**src/rtl/jedro_1_ifu_pkg.sv**
```systemverilog
// jedro_1_defines: constants shared by the jedro_1 front end.
//   INSTR_ALIGN_BITS : low address bits that are zero for an aligned instruction
//   INSTR_BYTES      : bytes per instruction word (sequential pc increment)
//   RESET_ADDR       : default boot address of the core
package jedro_1_defines;
    localparam int unsigned INSTR_ALIGN_BITS = 2;
    localparam int unsigned INSTR_BYTES      = 4;
    localparam logic [31:0] RESET_ADDR       = 32'h0000_0000;
endpackage

```
**src/rtl/jedro_1_ifu_fifo.sv**
```systemverilog
// jedro_1_ifu_fifo: prefetch FIFO of the instruction fetch unit. Each entry
// holds an instruction word and its byte address.
//   clk_i, rstn_i    : clock, asynchronous active-low reset
//   push_i           : write data_i/addr_i at the tail
//   pop_i            : drop the head entry
//   flush_i          : empty the FIFO (overrides push/pop)
//   data_i, addr_i   : entry to push
//   data_o, addr_o   : head entry (registered storage)
//   count_o          : number of valid entries
module jedro_1_ifu_fifo #(
    parameter int unsigned DATA_WIDTH = 32,
    parameter int unsigned ADDR_WIDTH = 32,
    parameter int unsigned DEPTH      = 4
) (
    input  logic                        clk_i,
    input  logic                        rstn_i,
    input  logic                        push_i,
    input  logic                        pop_i,
    input  logic                        flush_i,
    input  logic [DATA_WIDTH-1:0]       data_i,
    input  logic [ADDR_WIDTH-1:0]       addr_i,
    output logic [DATA_WIDTH-1:0]       data_o,
    output logic [ADDR_WIDTH-1:0]       addr_o,
    output logic [$clog2(DEPTH):0]      count_o
);
    localparam int unsigned PTR_W = $clog2(DEPTH);
    localparam int unsigned CNT_W = PTR_W + 1;

    logic [DATA_WIDTH-1:0] data_mem_q [DEPTH];
    logic [ADDR_WIDTH-1:0] addr_mem_q [DEPTH];
    logic [PTR_W-1:0]      wr_ptr_q, wr_ptr_d;
    logic [PTR_W-1:0]      rd_ptr_q, rd_ptr_d;
    logic [CNT_W-1:0]      count_q,  count_d;

    always_comb begin
        wr_ptr_d = wr_ptr_q;
        rd_ptr_d = rd_ptr_q;
        count_d  = count_q;
        if (flush_i) begin
            wr_ptr_d = '0;
            rd_ptr_d = '0;
            count_d  = '0;
        end else begin
            // Pointers wrap naturally because DEPTH is a power of two.
            if (push_i) wr_ptr_d = wr_ptr_q + PTR_W'(1);
            if (pop_i)  rd_ptr_d = rd_ptr_q + PTR_W'(1);
            case ({push_i, pop_i})
                2'b10:   count_d = count_q + CNT_W'(1);
                2'b01:   count_d = count_q - CNT_W'(1);
                default: count_d = count_q;
            endcase
        end
    end

    always_ff @(posedge clk_i or negedge rstn_i) begin
        if (!rstn_i) begin
            wr_ptr_q <= '0;
            rd_ptr_q <= '0;
            count_q  <= '0;
            for (int i = 0; i < int'(DEPTH); i++) begin
                data_mem_q[i] <= '0;
                addr_mem_q[i] <= '0;
            end
        end else begin
            wr_ptr_q <= wr_ptr_d;
            rd_ptr_q <= rd_ptr_d;
            count_q  <= count_d;
            if (push_i && !flush_i) begin
                data_mem_q[wr_ptr_q] <= data_i;
                addr_mem_q[wr_ptr_q] <= addr_i;
            end
        end
    end

    assign data_o  = data_mem_q[rd_ptr_q];
    assign addr_o  = addr_mem_q[rd_ptr_q];
    assign count_o = count_q;
endmodule

```
**src/rtl/jedro_1_ifu.sv**
```systemverilog
// jedro_1_ifu: instruction fetch unit. Holds the pc, prefetches sequential
// words from a 1-cycle-latency ROM into a small FIFO and hands them to the
// decoder over valid/ready. A jump redirects the pc and flushes the FIFO.
//   clk_i, rstn_i        : clock, asynchronous active-low reset
//   jmp_addr_i           : redirect target (low two bits ignored)
//   jmp_addr_valid_i     : redirect request, one-cycle pulse
//   ready_i              : decoder accepts the head instruction
//   valid_o              : instr_o/addr_o hold a fetched instruction
//   instr_o, addr_o      : head instruction word and its byte address
//   imem_en_o            : ROM read enable
//   imem_addr_o          : ROM byte address
//   imem_rdata_i         : ROM data, one cycle after an enabled request
module jedro_1_ifu
    import jedro_1_defines::*;
#(
    parameter int unsigned           DATA_WIDTH = 32,
    parameter int unsigned           ADDR_WIDTH = 32,
    parameter logic [ADDR_WIDTH-1:0] BOOT_ADDR  = ADDR_WIDTH'(RESET_ADDR),
    parameter int unsigned           FIFO_DEPTH = 4
) (
    input  logic                  clk_i,
    input  logic                  rstn_i,
    input  logic [ADDR_WIDTH-1:0] jmp_addr_i,
    input  logic                  jmp_addr_valid_i,
    input  logic                  ready_i,
    output logic                  valid_o,
    output logic [DATA_WIDTH-1:0] instr_o,
    output logic [ADDR_WIDTH-1:0] addr_o,
    output logic                  imem_en_o,
    output logic [ADDR_WIDTH-1:0] imem_addr_o,
    input  logic [DATA_WIDTH-1:0] imem_rdata_i
);
    localparam int unsigned           CNT_W      = $clog2(FIFO_DEPTH) + 1;
    localparam logic [ADDR_WIDTH-1:0] ALIGN_MASK = ~ADDR_WIDTH'((1 << INSTR_ALIGN_BITS) - 1);

    logic [ADDR_WIDTH-1:0] pc_q, pc_d;
    logic [ADDR_WIDTH-1:0] req_addr_q, req_addr_d;
    logic                  inflight_q, inflight_d;
    logic                  drop_q, drop_d;
    logic [CNT_W-1:0]      count;
    logic [CNT_W:0]        credit_used;
    logic                  issue, push, pop;

    // A request is only issued when a FIFO slot is guaranteed for its
    // response, counting the word still on its way back from the ROM.
    assign credit_used = {1'b0, count} + {{CNT_W{1'b0}}, inflight_q};
    assign issue       = rstn_i && !jmp_addr_valid_i &&
                         (credit_used < (CNT_W + 1)'(FIFO_DEPTH));

    // A jump wins over any push or pop in the same cycle.
    assign push = inflight_q && !drop_q && !jmp_addr_valid_i;
    assign pop  = valid_o && ready_i && !jmp_addr_valid_i;

    always_comb begin
        pc_d       = pc_q;
        req_addr_d = req_addr_q;
        inflight_d = issue;
        drop_d     = 1'b0;
        if (jmp_addr_valid_i) begin
            pc_d   = jmp_addr_i & ALIGN_MASK;
            // Any response still owed by the old stream must not reach the FIFO.
            drop_d = inflight_q;
        end else if (issue) begin
            pc_d       = pc_q + ADDR_WIDTH'(INSTR_BYTES);
            req_addr_d = pc_q;
        end
    end

    always_ff @(posedge clk_i or negedge rstn_i) begin
        if (!rstn_i) begin
            pc_q       <= BOOT_ADDR;
            req_addr_q <= '0;
            inflight_q <= 1'b0;
            drop_q     <= 1'b0;
        end else begin
            pc_q       <= pc_d;
            req_addr_q <= req_addr_d;
            inflight_q <= inflight_d;
            drop_q     <= drop_d;
        end
    end

    jedro_1_ifu_fifo #(
        .DATA_WIDTH (DATA_WIDTH),
        .ADDR_WIDTH (ADDR_WIDTH),
        .DEPTH      (FIFO_DEPTH)
    ) u_fifo (
        .clk_i   (clk_i),
        .rstn_i  (rstn_i),
        .push_i  (push),
        .pop_i   (pop),
        .flush_i (jmp_addr_valid_i),
        .data_i  (imem_rdata_i),
        .addr_i  (req_addr_q),
        .data_o  (instr_o),
        .addr_o  (addr_o),
        .count_o (count)
    );

    assign valid_o     = (count != '0);
    assign imem_en_o   = issue;
    assign imem_addr_o = pc_q;
endmodule

```
**config.mk**
```make
export PLATFORM = asap7
export DESIGN_NAME = jedro_1_ifu
export DESIGN_NICKNAME = d
export VERILOG_FILES = /design/src/rtl/jedro_1_ifu_pkg.sv /design/src/rtl/jedro_1_ifu_fifo.sv /design/src/rtl/jedro_1_ifu.sv
export SDC_FILE = /design/constraint.sdc
export NUM_CORES = 1
export LEC_CHECK = 0
export ABC_AREA = 1
export BUFFER_PORTS_ARGS = -buffer_cell BUFx4_ASAP7_75t_R
export CAP_MARGIN = 20
export CORE_MARGIN = 1
export CORE_UTILIZATION = 36
export CORNER = TC
export DETAILED_ROUTE_END_ITERATION = 12
export PLACE_DENSITY_LB_ADDON = 0.12
export SLEW_MARGIN = 20
export SYNTH_ARGS = -nofsm -noshare
export SYNTH_HDL_FRONTEND = slang
export SYNTH_SLANG_ARGS = --single-unit
```
**constraint.sdc**
```tcl
# times in ps, capacitances in fF
create_clock -name clk_i -period 280 [get_ports clk_i]
set_input_delay 28 -clock clk_i [delete_from_list [all_inputs] [get_ports clk_i]]
set_output_delay 28 -clock clk_i [all_outputs]
set_load 2 [all_outputs]
```
; ---- After elaboration in Yosys (flattened, before gate mapping)
; Cells that the tools add are included.
; W data, S select, Z words.
[totals]
wordCells = 65
in_bits = 68
reg_bits = 329
out_inout_bits = 98
[op_classes]
n_addsub = 6
n_eq_ne = 2
mux = 19
reduce_logical = 16
magnitude_cmp = 4
n_bitwise = 3
[ops]
columns = op, n
row1 = $bwmux W128, 2
row2 = $mux W32, 7
row3 = $bmux W32 S2, 2
row4 = $demux W32 S2, 1
row5 = $add A32 B3 Y32 const B, 1
row6 = $logic_and A1 B1 Y1, 8
row7 = $mux W2, 4
row8 = $ge A3 B3 Y1 const B, 2
row9 = $not A2 Y3, 2
row10 = $pmux W3 S2, 1
row11 = $reduce_bool A2 Y1, 3
row12 = $reduce_bool A3 Y1, 2
row13 = $add A2 B1 Y2 const B, 2
row14 = $add A3 B1 Y4, 1
row15 = $lt A4 B3 Y1 const B, 1
row16 = $add A3 B1 Y3 const B, 1
row17 = $lt A3 B1 Y1 const B, 1
row18 = $mux W3, 1
row19 = $sub A3 B1 Y3 const B, 1
row20 = $eq A2 B1 Y1 const B, 1
row21 = $eq A2 B2 Y1 const B, 1
row22 = $logic_not A1 Y1, 2
row23 = $reduce_and A2 Y1, 1
row24 = $mux W1, 1
row25 = $not A1 Y1, 1

; ---- Logic depth before layout (Yosys ltp)
; Gate-level depths: netlist of the first run.
[logic_depth]
ltp_word = 6
mapped_depth = 8

; ---- Modules after synthesis
; A second synthesis of the first run with hierarchy kept.
[unflattened]
cells_unflattened = 1696
area_unflattened_um2 = 257.104
[modules_own_cells]
columns = module, area_each_um2, cells_per_inst, seq_area_each_um2, n_inst
row1 = jedro_1_ifu_fifo, 198.638, 1237, 99.698, 1
row2 = jedro_1_ifu, 58.466, 459, 23.503, 1

; ---- Worst setup path after synthesis of the first run
; No wires, ideal clock.
[synth_path]
kind = flip-flop to flip-flop
startpoint = register pc_q[3] (netlist: imem_addr_o[3])
endpoint = register pc_q[22] (netlist: imem_addr_o[22])
arrival_ps = 240.9
setup_ps = 28.3
stages_incl_launch_ff = 8
period_less_slack_ps = 269.2
slack_ps = 10.8
required_ps = 251.7
cell_sequence = DFFASRHQNx1 -> NOR2x2 -> NAND2x2 -> NOR2x1 -> NAND2x1 -> NOR2x1 -> XOR2x2 -> OAI21x1
[synth_between]
elab_chain_len = 3
[synth_rtl]
columns = item, line
row1 = from (decl), jedro_1_ifu.sv:36  ; logic [ADDR_WIDTH-1:0] pc_q, pc_d;
row2 = from (signal assigned), jedro_1_ifu.sv:76  ; pc_q <= pc_d;
row3 = $add A32 B3 Y32, jedro_1_ifu.sv:64  ; pc_d = pc_q + ADDR_WIDTH'(INSTR_BYTES);
row4 = $mux W32, jedro_1_ifu.sv:63  ; end else if (issue) begin
row5 = $mux W32, jedro_1_ifu.sv:59  ; if (jmp_addr_valid_i) begin
; Every way passes these cells. The select of a mux whose other input is x is not followed.
; A chain may end at the register's enable or synchronous reset.

; ---- Final worst setup path of the first run
[layout_path]
startpoint = register u_fifo.rd_ptr_q[0]
endpoint = output addr_o[20]
[layout_between]
elab_chain_len = 4
[layout_rtl]
columns = item, line
row1 = from (decl), jedro_1_ifu_fifo.sv:32  ; logic [PTR_W-1:0] rd_ptr_q, rd_ptr_d;
row2 = from (signal assigned), jedro_1_ifu_fifo.sv:66  ; rd_ptr_q <= rd_ptr_d;
row3 = $not A2 Y3 (implied by the code), jedro_1_ifu_fifo.sv:76  ; assign addr_o = addr_mem_q[rd_ptr_q];
row4 = $bmux W32 S2, jedro_1_ifu_fifo.sv:76
row5 = $mux W32 (implied by the code) (2 in a row), jedro_1_ifu_fifo.sv:76
row6 = to (decl), jedro_1_ifu.sv:28  ; output logic [ADDR_WIDTH-1:0] addr_o,
; Every way passes these cells. The select of a mux whose other input is x is not followed.

==> results.json, run 1 <==
{
  "status": "complete, but fails checks",
  "violations": "negative setup slack",
  "fin_crit_sh_pct": 123,
  "avgViaCountPerCell": 6.59,
  "power_density_nw_per_um2": 19000,
  "num_rows": 95,
  "setup_viol": 64,
  "cp-end-kind": "output port",
  "routed-via-count": 16776,
  "synth.distinct_cells": 35,
  "synth_top_flop_cell": "DFFASRHQNx1",
  "start_kind": "flip-flop",
  "cts_root_buf": "BUFx8",
  "multi_input_area_um2": 102,
  "ir_drop_mv": 4.97,
  "cts.reportedPaths.clkPinSlew_ps": 17,
  "postRouteWirelength_um": 5560,
  "ant_nets": 0,
  "seq_area_um2": 120,
  "layout_setup_ws_ps": -65.2,
  "wl_per_cell_um": 2.18,
  "dieArea_um2": 769,
  "drt-m2-wl_um": 2330,
  "synth_seq_area_share_pct": 50.4,
  "finalWeightedCongestion": 0.544,
  "numPortBuffers": 159,
  "diodes": 0,
  "grt_pass1_wl_um": 8460,
  "yosysTopAreaCell": "DFFASRHQNx1",
  "slew_headroom_pct": 27.8,
  "dieWidth_um": 27.7,
  "crit_slowest_cell": "DFFASRHQNx1",
  "m4_length_um": 397,
  "path_common_cell": "AO21x1",
  "drtIter0Drc": 368,
  "tightest_slew_ps": 231,
  "fill_cells": 3407,
  "grt_overflow": 0,
  "cap_violations": 0,
  "post-route-drc-count": 0,
  "fin_nets": 2362,
  "postSynthAreaPerCell_um2": 0.148,
  "fin_crit_ps": 345,
  "gr-usage-all-layers_pct": 8.41,
  "max_stage_delay_ps": 59,
  "cts_buffer_depth": 3,
  "ys_seq_elements": 317,
  "dp_hpwl_um": 3490,
  "areaGrowthSynthToFinish_pct": 26.7,
  "cellLeakagePower_nw": 229,
  "critical_path_class": "reg2out",
  "die_y_um": 27.7,
  "clkLatencyLatePin_ps": 92,
  "fmax_mhz": 2900,
  "netlist.area_leader.share_pct": 50.4,
  "ys_async_sr_fraction_pct": 100,
  "hold_viol": 0,
  "h-tree-depth": 1,
  "utilization_pct": 45.8,
  "critical_path_required_ps": 252,
  "cts.sinks": 317,
  "hp-class": "in2async",
  "syn_area_um2": 238,
  "critPathMaxFanout": 20,
  "cts_tree": "built",
  "yosys_warnings": 1,
  "grt_max_degree": 139,
  "clock-skew-final_ps": 9.98,
  "wl_m3_um": 2720,
  "report.final.slew_viol_count": 0,
  "firstDrtPassIters": 4,
  "critPathArrivalTime_ps": 317,
  "synthTopCellsByArea": "DFFASRHQNx1, AO21x1, NOR2x1, NAND2x1, BUFx6f",
  "cp_cell_sequence": "BUFx6f, INVx6, BUFx12f, AO21x1, AO21x1, NAND2x1, BUFx4",
  "cts_buffers": 20,
  "coreArea_um2": 659,
  "io_pins": 166,
  "start_util_pct": 36.2,
  "drive_gt1_share_pct": 25.7,
  "place_ws_ps": 1.74,
  "rsz0062_at_grt": "yes",
  "grt_pass1_vias": 15545,
  "syn_inst": 1606
}
==> critical path, delay by kind of cell, from the launching register on <==
family          cells  cell delay [ps]
buf+inv             4               94
compound gates      2               50
flops               1               59
simple gates        1               11
==> kinds of logic after synthesis <==
family          after synthesis  synth area share [%]
other cells                   2                0.0367
simple gates                468                  17.5
flops                       317                  50.4
compound gates              603                  23.4
buf+inv                     193                  7.12
xor+xnor                     23                  1.55
==> layout make-up <==
type | count | share of cell area, %
clock inverters | 5 | 0.130
multi-input cells | 1094 | 33.7
inverters | 76 | 1.26
tie cells | 321 | 4.65
repair inverters | 1 | 0.0290
repair buffers | 463 | 15.6
clock buffers | 29 | 2.54
well taps | 238 | 2.30
flip-flops and latches | 317 | 39.8
==> final timing paths <==
path | slack [ps] | end | depth (start not counted) | start
min in group clk_i | 5 | u_fifo.data_mem_q[31] | 4 | imem_rdata_i[31]
worst max-delay path | -65 | addr_o[20] | 7 | u_fifo.rd_ptr_q[0]
worst max register to register | -1 | u_fifo.data_mem_q[9] | 7 | inflight_q
max in group asynchronous | 21 | u_fifo.addr_mem_q[41] | 7 | rstn_i
worst min register to register | 58 | req_addr_q[31] | 1 | req_addr_q[31]
worst min-delay path | 5 | u_fifo.data_mem_q[73] | 5 | rstn_i
==> layout by cell type (no fill, tap or decap), types with 11 or more instances in the layout <==
| cell type | netlist | layout |
|---|---|---|
| AO21x1 | 508 | 508 |
| NOR2x1 | 321 | 320 |
| DFFASRHQNx1 | 317 | 317 |
| TIEHIx1 | 1 | 317 |
| BUFx2 | 56 | 183 |
| BUFx4 | 0 | 161 |
| NAND2x1 | 105 | 105 |
| INVx1 | 59 | 55 |
| BUFx3 | 2 | 55 |
| BUFx6f | 45 | 38 |
| OAI21x1 | 36 | 36 |
| AO21x2 | 23 | 23 |
| XOR2x2 | 22 | 22 |
| AOI22x1 | 21 | 21 |
| BUFx16f | 0 | 19 |
| INVx2 | 15 | 17 |
| BUFx12f | 6 | 15 |
| AND2x2 | 13 | 12 |
| BUFx10 | 0 | 11 |
==> report_power, final <==
group | internal (mW) | switching [mW]
logic | 1.37 | 1.12
clock network | 0.580 | 0.487
registers | 1.86 | 0.317
total | 3.81 | 1.93
==> through the flow <==
step | hold slack (ps) | total power, mW | area (um2) | TNS (ps) | cells
final | 4.58 | 5.74 | 302 | -3722 | 2544
after CTS | 0.0375 | 5.73 | 295 | -4093 | 2506
after detailed placement | 58.7 | 4.55 | 273 | 0 | 2290
after global placement | 58.5 | 4.54 | 273 | 0 | 2290
after global routing | 0.0549 | 5.96 | 302 | -4850 | 2544
after floorplan | 6.84 | 3.86 | 252 | 0 | 1925
==> cells in the mapped netlist, types with 12 or more instances <==
master,count
AO21x1,508
DFFASRHQNx1,317
XOR2x2,22
AOI22x1,21
AND3x1,12
INVx1,59
NAND2x1,105
OAI21x1,36
BUFx2,56
BUFx6f,45
NOR2x1,321
AND2x2,13
INVx2,15
AO21x2,23
==> flip-flops by register name, summed over array words and instances (netlist names) <==
register	flops
drop_q	1
imem_addr_o	30
inflight_q	1
req_addr_q	30
u_fifo.addr_mem_q	120
u_fifo.count_o	3
u_fifo.data_mem_q	128
u_fifo.rd_ptr_q	2
u_fifo.wr_ptr_q	2
==> layer usage <==
metal | vias up | global-route usage, % | share of wire (%)
M1 | 6341 | - | -
M2 | 9688 | 20.8 | 42
M3 | 648 | 17.1 | 49
M4 | 99 | 1.93 | 7.1
M5 | 0 | 1.27 | 1.9
M6 | 0 | 0 | 0
M7 | - | 0 | 0
==> timing repair <==
action	4_1_cts	5_1_grt
resized for setup	26	55
setup endpoints to repair	63	85
setup buffers	2	22
hold buffers	175	5
pin swaps	0	8
endpoints found under the hold margin	291	10
gates cloned	5	11
Power figures use the tool's default switching activity.
==> run 2, diff against run 1 <==
--- a/config.mk
+++ b/config.mk
@@ -5,7 +5,6 @@
 export SDC_FILE = /design/constraint.sdc
 export NUM_CORES = 1
 export LEC_CHECK = 0
-export ABC_AREA = 1
 export BUFFER_PORTS_ARGS = -buffer_cell BUFx4_ASAP7_75t_R
 export CAP_MARGIN = 20
 export CORE_MARGIN = 1
==> run 2 against run 1 <==
  * The run still ends with negative setup slack unresolved
  * Non-clock buffer count is 5 lower
  * Register-to-register slack worse by 24 ps
  * Clock skew is 1.1 ps lower
  * Area after synthesis fell by 0.75%
  * Power is 24% lower
  * Routed wire length is 9.4% higher
  * Design area increased by 1.5%
  * Core utilization up 1.4 points
  * Global-route usage rose by 0.74 points
  * Combinational power shrank 31%
  * Flip-flop and latch count stayed put
  * Critical path type unchanged
  * Largest power group unchanged
==> results.json, run 2 <==
{
  "status": "complete, but fails checks",
  "violations": "negative setup slack",
  "gr-usage-all-layers_pct": 9.15,
  "h-tree-depth": 1,
  "yosysMostFrequentCell": "DFFASRHQNx1",
  "fin_nets": 2403,
  "cellLeakagePower_nw": 259,
  "start_kind": "flip-flop",
  "fmax_mhz": 2810,
  "wl_per_cell_um": 2.35,
  "num_rows": 94,
  "syn_area_um2": 237,
  "clock-skew-final_ps": 8.86,
  "dp_hpwl_um": 3620,
  "seqPwrFrac_pct": 37.7,
  "firstDrtPassIters": 4,
  "critical_path_class": "reg2out",
  "diodes": 0,
  "cts_buffer_depth": 3,
  "r2r_cells": 6,
  "cts.reportedPaths.clkPinSlew_ps": 21,
  "switching_share_pct": 33.0,
  "layout_common_cells": "DFFASRHQNx1, TIEHIx1, AO21x1",
  "postRouteWirelength_um": 6080,
  "hold_viol": 0,
  "cts_tree": "built",
  "post-route-drc-count": 0,
  "cts_root_buf": "BUFx8",
  "setup_viol": 94,
  "dieArea_um2": 764,
  "io_pins": 166,
  "hp-class": "in2reg",
  "synth.distinct_cells": 34,
  "layout_setup_ws_ps": -75.3,
  "tightest_slew_ps": 228,
  "critPathArrivalTime_ps": 327,
  "synth_seq_area_share_pct": 50.8,
  "r2r_setup_slack_ps": -25,
  "clkLatencyLatePin_ps": 90,
  "routed-via-count": 17813,
  "start_util_pct": 36.4,
  "power_frac_comb_pct": 39.7,
  "final_cell_area_um2": 307,
  "intPower_mw": 2.92,
  "netlist.area_leader.share_pct": 50.8,
  "timing.rr.start": "imem_addr_o[2]",
  "yosysTopAreaCell": "DFFASRHQNx1",
  "placed_area_um2": 278,
  "ir_drop_mv": 5.82,
  "rsz0062_at_grt": "yes",
  "crit_slowest_cell": "DFFASRHQNx1",
  "cp-end-kind": "output port",
  "drtIter0Drc": 429,
  "grt_max_degree": 109,
  "biggestRegsByFlops": "u_fifo.data_mem_q (128), u_fifo.addr_mem_q (120)",
  "total_power_mw": 4.36,
  "coreArea_um2": 650,
  "postSynthAreaPerCell_um2": 0.143,
  "avgViaCountPerCell": 6.90,
  "dieWidth_um": 27.6,
  "grt_pass1_vias": 15865,
  "critPathMaxFanout": 6,
  "path_common_cell": "BUFx12f",
  "finalWeightedCongestion": 0.539,
  "critPathLaunch": "u_fifo.rd_ptr_q[0]",
  "numPortBuffers": 159,
  "grt_pass1_wl_um": 9010,
  "cp_cell_sequence": "BUFx6f, BUFx12f, BUFx12f, BUFx12f, NAND2x1, OA211x2, AO21x1, BUFx4f",
  "synth_top_flop_cell": "DFFASRHQNx1",
  "netlist_top_cells_count": "DFFASRHQNx1, AO21x1, INVx1",
  "grt_overflow": 0,
  "syn_inst": 1658,
  "max_stage_delay_ps": 59,
  "largest_reg_flops": 128,
  "fin_crit_sh_pct": 127,
  "report.final.slew_viol_count": 0,
  "yosys_warnings": 1,
  "ys_seq_elements": 317,
  "cap_violations": 0,
  "ys_async_sr_fraction_pct": 100,
  "critical_path_required_ps": 252,
  "fin_crit_ps": 355,
  "ant_nets": 0,
  "cts_buffers": 19,
  "switching_power_mw": 1.44,
  "slew_headroom_pct": 28.8,
  "holdWs_ps": 4.88,
  "clkPwrFrac_pct": 22.6,
  "die_y_um": 27.6,
  "synthTopCellsByArea": "DFFASRHQNx1, AO21x1, AND2x2, NAND2x1, NOR2x1",
  "drive_gt1_share_pct": 35.4,
  "areaGrowthSynthToFinish_pct": 29.5,
  "cts.sinks": 317,
  "largest-register": "u_fifo.data_mem_q",
  "crit_end": "addr_o[18]",
  "rr_endpoint": "imem_addr_o[29]",
  "fill_cells": 3388,
  "power_density_nw_per_um2": 14200
}
[run 2: power groups by stage]
| stage | logic (mW) | clock network [mW] | registers (mW) |
|---|---|---|---|
| after detailed placement | 1.49 | 0 | 1.67 |
| after CTS | 1.67 | 1.00 | 1.64 |
| after global routing | 1.81 | 1.04 | 1.66 |
| after global placement | 1.49 | 0 | 1.67 |
| after floorplan | 1.00 | 0 | 1.65 |
| final | 1.73 | 0.982 | 1.64 |
[run 2: cell families (layout without fill, tap and decap cells)]
group	after synthesis	in the layout	synth area share, %
DFF	317	317	50.8
xor gates and xnor gates	7	7	0.474
buffers and inverters	290	657	6.94
and+or+nand+nor	505	507	19.1
other	2	321	0.0370
AOI/OAI and AO/OA	537	537	22.7
[run 2: per-layer routing]
metal  routed length [um]  up-vias  track usage [%]
M5                     99        0             1.20
M4                    528       90             1.80
M6                      0        0                0
M7                      0        -                0
M1                      -     6489                -
M2                   2510    10304             23.3
M3                   2940      930             18.4
[run 2: layout make-up]
cell class	instances	area (um2)	area share [%]
multi-input cells	1051	102	33.2
clock inverters	2	0.160	0.0523
flip-flops and latches	317	120	39.2
clock buffers	30	6.95	2.27
inverters	167	7.39	2.41
well taps	236	6.88	2.24
repair buffers	458	49.3	16.1
tie cells	321	14.0	4.58
[run 2: per-stage QoR]
stage | setup slack (ps) | util, % | std cells | setup TNS, ps
after floorplan | -28.8 | - | 1977 | -192
after global routing | -89.8 | 47.2 | 2582 | -5530
final | -75.3 | 47.2 | 2582 | -4532
after global placement | -29.7 | 42.7 | 2355 | -243
after CTS | -79.8 | 46.6 | 2557 | -4803
after detailed placement | -30.8 | 42.7 | 2355 | -299
[run 2: repair_timing]
item	in CTS	in global routing
endpoints found under the setup margin	121	233
resized for setup	90	27
setup buffers	20	12
hold buffers	135	6
gates cloned	16	8
endpoints found under the hold margin	191	7
pin swaps	36	14
[run 2: how the worst min path moves through the flow]
stage | startpoint | to | cells past startpoint
6_report | jmp_addr_i[31] | imem_addr_o[31] | 4
2_1_floorplan | rstn_i | drop_q | 0
4_1_cts | imem_rdata_i[20] | u_fifo.data_mem_q[116] | 4
5_1_grt | jmp_addr_i[31] | imem_addr_o[31] | 4
3_3_place_gp | u_fifo.addr_mem_q[37] | u_fifo.addr_mem_q[37] | 1
3_5_place_dp | u_fifo.addr_mem_q[42] | u_fifo.addr_mem_q[42] | 1
[run 2: critical path: cells and delay by family, from the launching register on]
kind / cells / cell delay (ps)
buf+inv: 5 / 106
compound gates: 2 / 61
simple gates: 1 / 7
flops: 1 / 59
==> run 3, diff against run 2 <==
--- a/config.mk
+++ b/config.mk
@@ -11,7 +11,7 @@
 export CORE_UTILIZATION = 36
 export CORNER = TC
 export DETAILED_ROUTE_END_ITERATION = 12
-export PLACE_DENSITY_LB_ADDON = 0.12
+export PLACE_DENSITY = 0.69
 export SLEW_MARGIN = 20
 export SYNTH_ARGS = -nofsm -noshare
 export SYNTH_HDL_FRONTEND = slang
==> run 3 against run 2 <==
  * Maximum frequency up 1.0%
  * Core utilization rose by 0.82 points
  * The run still ends with negative setup slack unresolved
  * Cell count rose by 0.54%
  * Highest routed layer unchanged
  * Critical path type unchanged
  * Largest power group unchanged
  * Count of clock-buffer cells in the layout stayed put
==> results.json, run 3 (synthesis gave the netlist of run 2 again) <==
{
  "status": "complete, but fails checks",
  "violations": "negative setup slack",
  "cellLeakagePower_nw": 270,
  "clkLatencyLatePin_ps": 92,
  "drive_gt1_share_pct": 36.2,
  "routed-via-count": 18129,
  "areaGrowthSynthToFinish_pct": 31.8,
  "layout_common_cells": "DFFASRHQNx1, TIEHIx1, AO21x1",
  "cts.reportedPaths.clkPinSlew_ps": 16,
  "firstDrtPassIters": 4,
  "ir_drop_mv": 5.85,
  "grt_max_degree": 117,
  "fin_crit_ps": 352,
  "start_util_pct": 36.4,
  "ant_nets": 0,
  "avgViaCountPerCell": 6.98,
  "biggestRegsByFlops": "u_fifo.data_mem_q (128), u_fifo.addr_mem_q (120)",
  "cts_tree": "built",
  "critical_path_class": "reg2out",
  "wl_m3_um": 2880,
  "drt-m2-wl_um": 2170,
  "place_ws_ps": -29.6,
  "diodes": 0,
  "final_cell_area_um2": 312,
  "fin_crit_sh_pct": 126,
  "grt_pass1_vias": 16357,
  "rsz0062_at_grt": "yes",
  "crit_slowest_cell": "DFFASRHQNx1",
  "gr-usage-all-layers_pct": 9.03,
  "multi_input_area_um2": 102,
  "path_common_cell": "BUFx12f",
  "fill_cells": 3062,
  "grt_pass1_wl_um": 9010,
  "total_power_mw": 4.44,
  "dp_hpwl_um": 3600,
  "placed_area_um2": 278,
  "top_layer": "M5",
  "wl_per_cell_um": 2.26,
  "cts_buffers": 19,
  "postRouteWirelength_um": 5870,
  "critical_path_required_ps": 252,
  "setup_viol": 89,
  "numPortBuffers": 159,
  "post-route-drc-count": 0,
  "coreArea_um2": 650,
  "power_density_nw_per_um2": 14200,
  "slew_headroom_pct": 50.4,
  "hold_viol": 0,
  "die_y_um": 27.6,
  "cts_root_buf": "BUFx8",
  "critPathArrivalTime_ps": 324,
  "critPathBufInv": 4,
  "dieArea_um2": 764,
  "tightest_slew_ps": 159,
  "report.final.slew_viol_count": 0,
  "cp-end-kind": "output port",
  "hp-class": "in2async",
  "clock-skew-final_ps": 9.79,
  "dieWidth_um": 27.6,
  "critPathMaxFanout": 7,
  "h-tree-depth": 1,
  "cts_buffer_depth": 3,
  "io_pins": 166,
  "layout_setup_ws_ps": -71.8,
  "finalWeightedCongestion": 0.565,
  "m4_length_um": 704,
  "utilization_pct": 48.0,
  "crit_family": "buffers and inverters",
  "largest-register": "u_fifo.data_mem_q",
  "fin_nets": 2415,
  "largest_reg_flops": 128,
  "cap_violations": 0,
  "num_rows": 94,
  "start_kind": "flip-flop",
  "grt_overflow": 0,
  "cts.sinks": 317,
  "fmax_mhz": 2840,
  "seq_area_um2": 120,
  "drtIter0Drc": 439,
  "max_stage_delay_ps": 59,
  "cp_cell_sequence": "BUFx6f, BUFx12f, BUFx12f, NAND2x1, OA211x2, AO21x1, BUFx4f"
}
==> run 3: tightest hold or removal path, delay by kind of cell <==
family	cells	cell delay [ps]
buffers and inverters	5	94
==> run 3: cell type report <==
type	count	area share, %
clock buffer	30	2.34
multi-input combinational	1049	32.7
tap	236	2.21
sequential	317	38.5
tie	321	4.50
timing repair buffer	472	17.2
inverter	167	2.37
clock inverter	4	0.122
==> run 3: final timing paths <==
check	startpoint	cells after the start	endpoint	slack [ps]
setup / recovery	u_fifo.rd_ptr_q[0]	7	addr_o[13]	-72
hold / removal	rstn_i	5	u_fifo.data_mem_q[122]	2
setup reg to reg	imem_addr_o[4]	6	imem_addr_o[26]	-24
hold reg to reg	u_fifo.addr_mem_q[70]	1	u_fifo.addr_mem_q[70]	58
max in group asynchronous	rstn_i	7	u_fifo.addr_mem_q[31]	90
min in group clk_i	imem_rdata_i[18]	4	u_fifo.data_mem_q[50]	3
==> run 3: power breakdown <==
group | total, mW | internal (mW) | switching, mW
registers | 1.65 | 1.45 | 0.194
clock network | 1.02 | 0.544 | 0.473
logic | 1.77 | 0.972 | 0.802
==> run 3: per-stage QoR <==
step | std cells | TNS (ps) | hold slack, ps
floorplan | 1977 | -192 | 6.84
global placement | 2352 | -401 | 48.7
detailed placement | 2354 | -614 | 48.2
CTS | 2562 | -4379 | 0.231
global route | 2596 | -5263 | 0.174
finish | 2596 | -4303 | 2.10
==> run 3: per-layer routing <==
| layer | vias up | global-route usage (%) |
|---|---|---|
| M4 | 86 | 2.20 |
| M3 | 1314 | 18.6 |
| M6 | 0 | 0 |
| M5 | 0 | 1.05 |
| M1 | 6510 | - |
| M7 | - | 0 |
| M2 | 10219 | 22.2 |
==> run 3: timing repair <==
action,in CTS,in global routing
hold buffers,138,6
endpoints found under the setup margin,228,246
resized for setup,178,36
setup buffers,9,22
hold endpoints to repair,225,7
cloned,27,6
pin swaps,27,16
